<file path="src/rtl/mult_rr_scheduler.sv">
// ---------------------------------------------------------------------------
// mult_rr_scheduler
//   Lets four requesters share one signed fixed-point multiplier.
//   Requests are granted round-robin. Each granted request is multiplied in
//   the shared multiplicador instance. The product is rescaled to Q(FRAC)
//   with saturation and returned on a valid/ready result port.
//
//   multiplicador : full-width signed multiplier (a_i * b_i -> p_o, 2N bits).
//
// Ports (mult_rr_scheduler):
//   clk        in   system clock, rising edge
//   reset      in   synchronous active-high reset
//   req_valid  in   [4]     request pending, one bit per requester
//   req_a      in   [4*N]   operand A, requester i at [i*N +: N], signed
//   req_b      in   [4*N]   operand B, same packing
//   req_ack    out  [4]     one-hot grant, combinational, IDLE only
//   res_valid  out          result available
//   res_ready  in           consumer accepts result
//   res_id     out  [2]     requester owning the result
//   res_data   out  [N]     scaled, saturated product (signed)
//   res_sat    out          saturation occurred for this result
//   busy       out          state is not IDLE
// ---------------------------------------------------------------------------
module multiplicador #(
  parameter int N = 16
) (
  input  logic signed [N-1:0]   a_i,
  input  logic signed [N-1:0]   b_i,
  output logic signed [2*N-1:0] p_o
);
  assign p_o = a_i * b_i;
endmodule

module mult_rr_scheduler #(
  parameter int N    = 16,
  parameter int FRAC = 8
) (
  input  logic           clk,
  input  logic           reset,
  input  logic [3:0]     req_valid,
  input  logic [4*N-1:0] req_a,
  input  logic [4*N-1:0] req_b,
  output logic [3:0]     req_ack,
  output logic           res_valid,
  input  logic           res_ready,
  output logic [1:0]     res_id,
  output logic [N-1:0]   res_data,
  output logic           res_sat,
  output logic           busy
);

  typedef enum logic [1:0] {IDLE, BUSY, RESP} state_t;

  // Largest / smallest N-bit signed values, sign-extended to 2N bits.
  localparam logic signed [2*N-1:0] MAX_S = {{(N+1){1'b0}}, {(N-1){1'b1}}};
  localparam logic signed [2*N-1:0] MIN_S = {{(N+1){1'b1}}, {(N-1){1'b0}}};

  state_t                state_q, state_d;
  logic [1:0]            last_grant_q, last_grant_d;
  logic signed [N-1:0]   op_a_q, op_a_d;
  logic signed [N-1:0]   op_b_q, op_b_d;
  logic [1:0]            id_q, id_d;
  logic                  res_valid_q, res_valid_d;
  logic [1:0]            res_id_q, res_id_d;
  logic [N-1:0]          res_data_q, res_data_d;
  logic                  res_sat_q, res_sat_d;

  logic                  found;
  logic [1:0]            grant_idx;
  logic signed [2*N-1:0] prod;
  logic signed [2*N-1:0] shifted;
  logic [N-1:0]          sat_data;
  logic                  sat_flag;

  // Round-robin search starting one past the last grant; k=4 wraps back to
  // last_grant itself so a lone requester can be granted repeatedly.
  always_comb begin
    logic [1:0] cand;
    found     = 1'b0;
    grant_idx = last_grant_q;
    cand      = last_grant_q;
    for (int k = 1; k <= 4; k++) begin
      cand = last_grant_q + 2'(k);
      if (!found && req_valid[cand]) begin
        found     = 1'b1;
        grant_idx = cand;
      end
    end
  end

  // Ack is suppressed in the reset cycle so no handshake completes on it.
  assign req_ack = (state_q == IDLE && !reset && found) ? (4'b0001 << grant_idx) : 4'b0000;

  multiplicador #(.N(N)) u_mult (
    .a_i (op_a_q),
    .b_i (op_b_q),
    .p_o (prod)
  );

  // Arithmetic shift floors toward minus infinity; then clamp to N bits.
  always_comb begin
    shifted  = prod >>> FRAC;
    sat_data = shifted[N-1:0];
    sat_flag = 1'b0;
    if (shifted > MAX_S) begin
      sat_data = {1'b0, {(N-1){1'b1}}};
      sat_flag = 1'b1;
    end else if (shifted < MIN_S) begin
      sat_data = {1'b1, {(N-1){1'b0}}};
      sat_flag = 1'b1;
    end
  end

  always_comb begin
    state_d      = state_q;
    last_grant_d = last_grant_q;
    op_a_d       = op_a_q;
    op_b_d       = op_b_q;
    id_d         = id_q;
    res_valid_d  = res_valid_q;
    res_id_d     = res_id_q;
    res_data_d   = res_data_q;
    res_sat_d    = res_sat_q;
    case (state_q)
      IDLE: begin
        if (found) begin
          op_a_d       = req_a[int'(grant_idx)*N +: N];
          op_b_d       = req_b[int'(grant_idx)*N +: N];
          id_d         = grant_idx;
          last_grant_d = grant_idx;
          state_d      = BUSY;
        end
      end
      BUSY: begin
        res_data_d  = sat_data;
        res_sat_d   = sat_flag;
        res_id_d    = id_q;
        res_valid_d = 1'b1;
        state_d     = RESP;
      end
      RESP: begin
        if (res_ready) begin
          res_valid_d = 1'b0;
          state_d     = IDLE;
        end
      end
      default: state_d = IDLE;
    endcase
  end

  always_ff @(posedge clk) begin
    if (reset) begin
      state_q      <= IDLE;
      last_grant_q <= 2'd3;
      op_a_q       <= '0;
      op_b_q       <= '0;
      id_q         <= '0;
      res_valid_q  <= 1'b0;
      res_id_q     <= '0;
      res_data_q   <= '0;
      res_sat_q    <= 1'b0;
    end else begin
      state_q      <= state_d;
      last_grant_q <= last_grant_d;
      op_a_q       <= op_a_d;
      op_b_q       <= op_b_d;
      id_q         <= id_d;
      res_valid_q  <= res_valid_d;
      res_id_q     <= res_id_d;
      res_data_q   <= res_data_d;
      res_sat_q    <= res_sat_d;
    end
  end

  assign res_valid = res_valid_q;
  assign res_id    = res_id_q;
  assign res_data  = res_data_q;
  assign res_sat   = res_sat_q;
  assign busy      = (state_q != IDLE);

endmodule
</file>
<file path="config.mk">
export PLATFORM = asap7
export DESIGN_NAME = mult_rr_scheduler
export DESIGN_NICKNAME = d
export VERILOG_FILES = /design/src/rtl/mult_rr_scheduler.sv
export SDC_FILE = /design/constraint.sdc
export NUM_CORES = 1
export LEC_CHECK = 0
export BUFFER_PORTS_ARGS = -buffer_cell BUFx4_ASAP7_75t_R
export CAP_MARGIN = 20
export CORE_MARGIN = 2
export CORE_UTILIZATION = 26
export CORNER = TC
export CTS_BUF_LIST = BUFx4_ASAP7_75t_R BUFx8_ASAP7_75t_R BUFx16f_ASAP7_75t_R
export DETAILED_ROUTE_END_ITERATION = 12
export MAX_ROUTING_LAYER = M5
export PLACE_DENSITY_LB_ADDON = 0.08
export SLEW_MARGIN = 10
export SYNTH_ARGS = -nofsm -noshare
export SYNTH_HDL_FRONTEND = slang
export SYNTH_HIERARCHICAL = 1
export SYNTH_MINIMUM_KEEP_SIZE = 0
export SYNTH_SLANG_ARGS = --single-unit
</file>
<file path="constraint.sdc">
# times in ps, capacitances in fF
create_clock -name clk -period 2350 [get_ports clk]
set_input_delay 352.5 -clock clk [delete_from_list [all_inputs] [get_ports clk]]
set_output_delay 352.5 -clock clk [all_outputs]
set_load 5 [all_outputs]
</file>
==> results.toml, run 1 <==
[outcome]
status = "complete, no violations"

[sta]
finalSetupViolations = 0
worst_pin_slew_ps = 214.9
clock.fmax_ghz = 0.7492
skew_ps = 4.797
rsz0062_at_grt = "no"
final-max-slew-violation-count = 0
period_share_pct = 56.80
finalSetupTns_ps = 0
period_minus_slack_ps = 1335
finalHoldViolCount = 0
max_slew_margin_pct = 32.84

[worst_setup_path]
critPathLaunchType = "flop"
cp.required_ps = 2393
path_max_fanout = 23
critPathTopFamily = "adder cells"
r2r-start = "op_b_q[2]"
startpoint = "op_b_q[2]"
critPathBufInv = 5
critPathMaxStageDelay_ps = 150
cpMostUsedCell = "OA21x2"
worst-setup-path-type = "reg2reg"
arrival_ps = 1378
cp_slowest_cell = "FAx1"
crit_path_end_kind = "flop"

[cells_and_area]
fin_nets = 2214
final-seq-area_sq_um = 16.91
multi_input_area_sq_um = 152.1
num_antenna_cells = 0
fin_area_sq_um = 214.8
fill_cells = 3749
drive_gt1_share_pct = 43.57
area_growth_pct = 9.538

[cts]
cts_tree = "built"
htreeDepth = 3
cts_root_buffer = "BUFx8"
cts_resized = 0
clock_sink_count = 58
clk_latency_ps = 58
cts_hold_buf = 0
path_clk_slew_ps = 17
clockBufferDepth = 2
post-cts-setup-buffers = 0
numCtsBuffers = 9

[floorplanning]
die-area_sq_um = 990.0
rows = 101
ioPinCount = 160
coreArea_sq_um = 746.6
die_w_um = 31.47
die_h_um = 31.47
initial_core_util_pct = 26.27

[logic_synthesis]
synth_area_per_cell_sq_um = 0.1110
synth_warnings = 33
syn_nets = 2134
syn_inst = 1767
syn_area_sq_um = 196.1

[global_route]
grt_pass1_wl_um = 8110
grt_overflow_total = 0
grt_max_degree = 69
grt_pass1_vias = 13163
grt_util_all_layers_pct = 8.530

[place]
numPortBuffers = 159
gp_congestion = 0.6014
placed_area_sq_um = 212.4
dp_hpwl_um = 4433

[power]
ir_drop_v = 0.0006151
p_leak_nw = 205.7
power.density_nw_per_um2 = 2146

[worst_hold_path]
min_from = "id_q[0]"
hold_path_class = "reg2reg"

[routing]
wl_um = 5338
vias_per_cell = 6.413
vias = 13500
route.detailed.drc = 0
drt-initial-drc-count = 278
wl_per_cell_um = 2.536
dr.pass1.iters = 4
ant_nets = 0

[job]
max-cap-violations = 0
[cells in the final DEF, fill, tap and decap left out, types with 9 or more instances in the layout]
master    instances
AND2x2          297
AND3x1           40
AO21x1           17
AO222x2          33
AO22x1           68
AOI21x1          12
BUFx3             9
BUFx4           159
BUFx8            12
DFFHQNx1         58
FAx1            232
INVx1           433
MAJx2            43
NAND2x1          78
NOR2x1           50
OA211x2          13
OA21x2           57
OR2x2            27
OR3x1            16
XNOR2x2          90
XOR2x2           49
[per-layer routing]
metal | part of all wire, % | vias up | wire [um] | track usage (%)
M7 | 0 | - | 0 | -
M6 | 0 | 0 | 0 | -
M5 | 0.64 | 0 | 34 | 0.6497
M4 | 10 | 43 | 535 | 3.065
M3 | 44 | 582 | 2350 | 11.88
M2 | 45 | 7846 | 2417 | 16.51
M1 | - | 5029 | - | -
[metrics by stage]
| stage | cells | hold WS [ps] | setup slack (ps) | util [%] | total power, mW |
|---|---|---|---|---|---|
| 6_report | 2105 | 64.04 | 1015 | 28.78 | 0.4610 |
| 5_1_grt | 2105 | 66.73 | 941.7 | 28.78 | 0.4861 |
| 4_1_cts | 2105 | 64.55 | 1008 | 28.78 | 0.4679 |
| 3_5_place_dp | 2089 | 64.24 | 1007 | 28.46 | 0.4370 |
| 3_3_place_gp | 2089 | 64.26 | 1039 | 28.46 | 0.4363 |
| 2_1_floorplan | 1767 | 60.35 | 1258 | - | 0.3884 |
[flip-flops by register name, indices dropped and copies added (netlist names)]
signal	cells
res_sat	1
res_id	2
state_q	2
res_valid	1
res_data	16
op_a_q	16
last_grant_q	2
id_q	2
op_b_q	16
[cell type report]
cell class                 count  area share [%]
timing repair buffer         168           7.920
clock buffer                  12          0.9773
inverter                     435           8.884
multi-input combinational   1175           70.78
clock inverter                 4          0.1357
tap                          253           3.434
sequential                    58           7.872
[tightest hold or removal path: cells and delay by family, from the launching register on]
kind / cells / cell delay [ps]
flip-flops: 1 / 48
buffers and inverters: 1 / 10
AO/OA/AOI/OAI: 1 / 19
[report_power, final]
group / leakage (nW) / switching (mW) / internal [mW]
logic: 190 / 0.221 / 0.163
registers: 13.0 / 0.00251 / 0.0436
clock network: 3.17 / 0.0133 / 0.0178
total: 206 / 0.236 / 0.224
[worst paths after layout]
check | to | slack, ps | cells after the start
worst min register to register | id_q[0] | 64 | 2
worst max-delay path | res_data[5] | 1015 | 27
worst min-delay path | id_q[0] | 64 | 2
worst max register to register | res_data[5] | 1015 | 27
Note: power is estimated with default switching activity, not from simulation.
==> run 2: changes to the inputs <==
==> constraint.sdc (replaced) <==
# times in ps, capacitances in fF
create_clock -name clk -period 1110 [get_ports clk]
set_input_delay 166.5 -clock clk [delete_from_list [all_inputs] [get_ports clk]]
set_output_delay 166.5 -clock clk [all_outputs]
set_load 5 [all_outputs]
==> results.toml, run 2 (synthesis results as in run 1) <==
[floorplanning]
coreArea_sq_um = 746.6
ioPinCount = 160
rows = 101
die-area_sq_um = 990.0
die_h_um = 31.47
initial_core_util_pct = 26.27
die_w_um = 31.47

[sta]
period_share_pct = 94.25
rsz0062_at_grt = "no"
worst_pin_slew_ps = 248.4
finalSetupTns_ps = 0
finalHoldViolCount = 0
skew_ps = 5.282
period_minus_slack_ps = 1046
finalSetupViolations = 0
final-max-slew-violation-count = 0
clock.fmax_ghz = 0.9558
max_slew_margin_pct = 22.37

[worst_setup_path]
r2r-start = "op_b_q[2]"
worst-setup-path-type = "reg2reg"
crit_path_end_kind = "flop"
startpoint = "op_b_q[2]"
arrival_ps = 1091
r2r_setup_slack_ps = 64
regToRegEndpoint = "res_data[4]"
critPathLaunchType = "flop"
reg2reg_depth = 25
path_max_fanout = 16
cp.required_ps = 1155

[routing]
ant_nets = 0
wl_per_cell_um = 2.381
drt-initial-drc-count = 214
wl_um = 5111
vias_per_cell = 6.239
dr.pass1.iters = 3
route.detailed.drc = 0
vias = 13396

[cells_and_area]
final_common_cell = "INVx1"
num_antenna_cells = 0
fin_nets = 2256
post-route-util_pct = 29.33
stdcell_count = 2147
area_growth_pct = 11.66
layout_common_cells = "INVx1, AND2x2, FAx1"
drive_gt1_share_pct = 44.83

[cts]
cts_resized = 0
clock_sink_count = 58
cts_root_buffer = "BUFx8"
clk_latency_ps = 59
clockBufferDepth = 2
cts_tree = "built"
htreeDepth = 3
numCtsBuffers = 9
path_clk_slew_ps = 18

[global_route]
grt_max_degree = 69
grt_pass1_vias = 13163
grt_overflow_total = 0
grt_util_all_layers_pct = 8.195
grt_pass1_wl_um = 7887

[worst_hold_path]
min_path_cells = 1
whs_endpoint = "last_grant_q[1]"
hold_path_class = "reg2reg"
min_from = "last_grant_q[1]"

[power]
power.density_nw_per_um2 = 4563
p_leak_nw = 213.1
ir_drop_v = 0.001246

[outcome]
status = "complete, no violations"

[place]
dp_hpwl_um = 4458
numPortBuffers = 159
gp_congestion = 0.6018
place_inst = 2126

[job]
max-cap-violations = 0
==> run 2: cell types whose count changed in the layout (fill, tap and decap cells not counted), sizes merged <==
cell and delta:
BUF +42
==> run 2: worst max-delay path by stage <==
| stage | end | slack, ps | depth (start not counted) |
|---|---|---|---|
| final | res_data[4] | 64 | 25 |
| after floorplan | res_data[10] | 18 | 34 |
| after CTS | res_data[4] | 35 | 28 |
| after global routing | res_data[4] | 7 | 25 |
| after detailed placement | res_data[4] | 35 | 27 |
| after global placement | res_data[0] | 43 | 28 |
==> run 2: final cells by class <==
type / count / area, sq um
clock buffer: 12 / 2.391
clock inverter: 4 / 0.3208
fill: 3788 / 527.6
inverter: 435 / 19.09
multi-input combinational: 1175 / 152.1
sequential: 58 / 16.91
tap: 253 / 7.377
timing repair buffer: 210 / 20.86
==> run 2: through the flow <==
stage	hold slack [ps]	area (sq um)	setup slack (ps)	power, mW
after global placement	64.47	215.9	42.88	0.9294
after detailed placement	64.41	215.9	35.21	0.9317
after global routing	66.17	219.0	7.234	1.054
final	63.66	219.0	63.77	0.9994
after floorplan	60.35	196.1	18.48	0.8221
after CTS	64.54	218.6	35.46	1.005
==> run 2: power by group <==
group	total (mW)	internal, mW	switching (mW)
sequential	0.0976	0.0923	0.00534
combinational	0.828	0.364	0.463
clock	0.0742	0.0442	0.0300
==> run 2: timing repair <==
| action | 4_1_cts | 5_1_grt |
|---|---|---|
| setup buffers | 0 | 5 |
| endpoints found under the setup margin | 0 | 15 |
| hold buffers | 0 | 0 |
==> run 2: worst max-delay path, stage by stage, from the launching register on <==
cell and delay [ps]:
DFFHQNx1 48, INVx1 43, BUFx6f 37, XNOR2x2 42, XNOR2x2 29, AND2x2 39
OA21x2 29, AO21x1 15, AND2x2 42, FAx1 111, INVx1 36, FAx1 64
INVx1 18, FAx1 51, INVx1 21, FAx1 95, XOR2x2 58, AND2x2 23
AND3x1 24, INVx1 8, OA21x2 23, XNOR2x2 30, AND5x1 40, OA21x2 43
OA21x2 30, OA21x2 20
==> run 2: per-layer routing <==
metal	up-vias	GRT usage [%]	wire length (um)
M1	5117	-	-
M2	7737	15.77	2338
M7	-	-	0
M6	0	-	0
M5	0	0.8240	46
M3	500	11.18	2212
M4	42	3.149	514
==> run 3: changes to the inputs <==
--- a/config.mk
+++ b/config.mk
@@ -10,7 +10,6 @@
 export CORE_MARGIN = 2
 export CORE_UTILIZATION = 26
 export CORNER = TC
-export CTS_BUF_LIST = BUFx4_ASAP7_75t_R BUFx8_ASAP7_75t_R BUFx16f_ASAP7_75t_R
 export DETAILED_ROUTE_END_ITERATION = 12
 export MAX_ROUTING_LAYER = M5
 export PLACE_DENSITY_LB_ADDON = 0.08
==> results.toml, run 3 (synthesis results as in run 1) <==
[outcome]
status = "complete, no violations"

[floorplanning]
die-area_sq_um = 990.0
ioPinCount = 160
die_h_um = 31.47
coreArea_sq_um = 746.6
initial_core_util_pct = 26.27
rows = 101
die_w_um = 31.47

[place]
place_inst = 2126
dpl_worst_slack_ps = 35.21
dp_hpwl_um = 4458
numPortBuffers = 159
gp_congestion = 0.6018

[sta]
setup_slack_ps = 62.74
whs_ps = 63.88
rsz0062_at_grt = "no"
finalSetupTns_ps = 0
period_minus_slack_ps = 1047
worst_pin_slew_ps = 248.4
skew_ps = 5.183
finalHoldViolCount = 0
clock.fmax_ghz = 0.9549
period_share_pct = 94.35
finalSetupViolations = 0
max_slew_margin_pct = 22.38
final-max-slew-violation-count = 0

[cts]
cts_resized = 0
htreeDepth = 3
clock_sink_count = 58
clk_latency_ps = 59
path_clk_slew_ps = 18
cts_root_buffer = "BUFx8"
cts_tree = "built"
numCtsBuffers = 9
clockBufferDepth = 2

[cells_and_area]
fin_nets = 2256
num_antenna_cells = 0
fill_cells = 3791
layout_common_cells = "INVx1, AND2x2, FAx1"
drive_gt1_share_pct = 44.83
stdcell_count = 2147
final_common_cell = "INVx1"
area_growth_pct = 11.83

[global_route]
grt_pass1_vias = 13166
grt_pass1_wl_um = 7888
grt_util_all_layers_pct = 8.196
grt_max_degree = 69
grt_overflow_total = 0

[routing]
drt-initial-drc-count = 222
wl_per_cell_um = 2.380
vias = 13404
routed-wl-m3_um = 2215
wl_um = 5110
vias_per_cell = 6.243
wl_m4_um = 514
route.detailed.drc = 0
wl_m2_um = 2334
ant_nets = 0
dr.pass1.iters = 3

[worst_setup_path]
critPathBufInv = 6
crit_path_end_kind = "flop"
critPathMaxStageDelay_ps = 111
path_max_fanout = 16
critPathLaunchType = "flop"
critPathTopFamily = "adder cells"
arrival_ps = 1092
worst-setup-path-type = "reg2reg"
cp.required_ps = 1155
cp_slowest_cell = "FAx1"

[power]
ir_drop_v = 0.001246
p_leak_nw = 213.6
power.density_nw_per_um2 = 4592

[worst_hold_path]
hold_path_class = "reg2reg"

[job]
max-cap-violations = 0
[run 3: cell count changes in the layout (fill, tap and decap cells not counted)]
| cell | before | now |
|---|---|---|
| BUFx10 | 0 | 1 |
| BUFx16f | 2 | 0 |
| BUFx24 | 0 | 2 |
| BUFx4f | 0 | 1 |
| BUFx8 | 10 | 9 |
| INVx2 | 2 | 1 |
[run 3: routing by layer]
metal  vias up  GRT usage [%]  share of wire [%]
M2        7751          15.77                 46
M7           -              -                  0
M6           0              -                  0
M5           0         0.8240               0.90
M3         492          11.18                 43
M1        5116              -                  -
M4          45          3.149                 10
[run 3: final timing paths]
path | cells past startpoint | from | slack [ps] | end
max | 25 | op_b_q[2] | 63 | res_data[4]
min | 1 | last_grant_q[1] | 64 | last_grant_q[1]
max reg2reg | 25 | op_b_q[2] | 63 | res_data[4]
min reg2reg | 1 | last_grant_q[1] | 64 | last_grant_q[1]
[run 3: power breakdown]
part	leakage, nW	internal (mW)	total (mW)	switching [mW]
Sequential	13.0	0.0922	0.0976	0.00533
Clock	4.33	0.0522	0.0821	0.0300
Combinational	196	0.364	0.828	0.463
[run 3: worst reg2reg max path, stage delays in order (launching register included)]
cell and delay (ps):
DFFHQNx1 48, INVx1 43, BUFx6f 40, XNOR2x2 48
XNOR2x2 30, AND2x2 39, OA21x2 31, AO21x1 15
AND2x2 42, FAx1 113, INVx1 36, FAx1 64
INVx1 18, FAx1 51, INVx1 21, FAx1 96
XOR2x2 58, AND2x2 23, AND3x1 24, INVx1 8
OA21x2 23, XNOR2x2 30, AND5x1 40, OA21x2 43
OA21x2 33, OA21x2 20
[run 3: area by class of cell]
cell class | instances | area, sq um | share of cell area [%]
multi-input cells | 1175 | 152.1 | 69.33
repair buffers | 210 | 20.86 | 9.513
clock buffers | 13 | 2.770 | 1.263
clock inverters | 3 | 0.2624 | 0.1197
inverters | 435 | 19.09 | 8.702
well taps | 253 | 7.377 | 3.364
flip-flops and latches | 58 | 16.91 | 7.711
[run 3: stage by stage]
stage / instance area, sq um / utilization [%] / total power, mW
3_5_place_dp: 215.9 / 28.91 / 0.9317
4_1_cts: 218.9 / 29.32 / 1.013
5_1_grt: 219.3 / 29.38 / 1.062
3_3_place_gp: 215.9 / 28.91 / 0.9294
2_1_floorplan: 196.1 / - / 0.8221
6_report: 219.3 / 29.38 / 1.007
[run 3: repair_timing]
item                                    4_1_cts  5_1_grt
setup buffers                                 0        5
endpoints found under the setup margin        0       15
hold buffers                                  0        0
hold endpoints to repair                      0        0
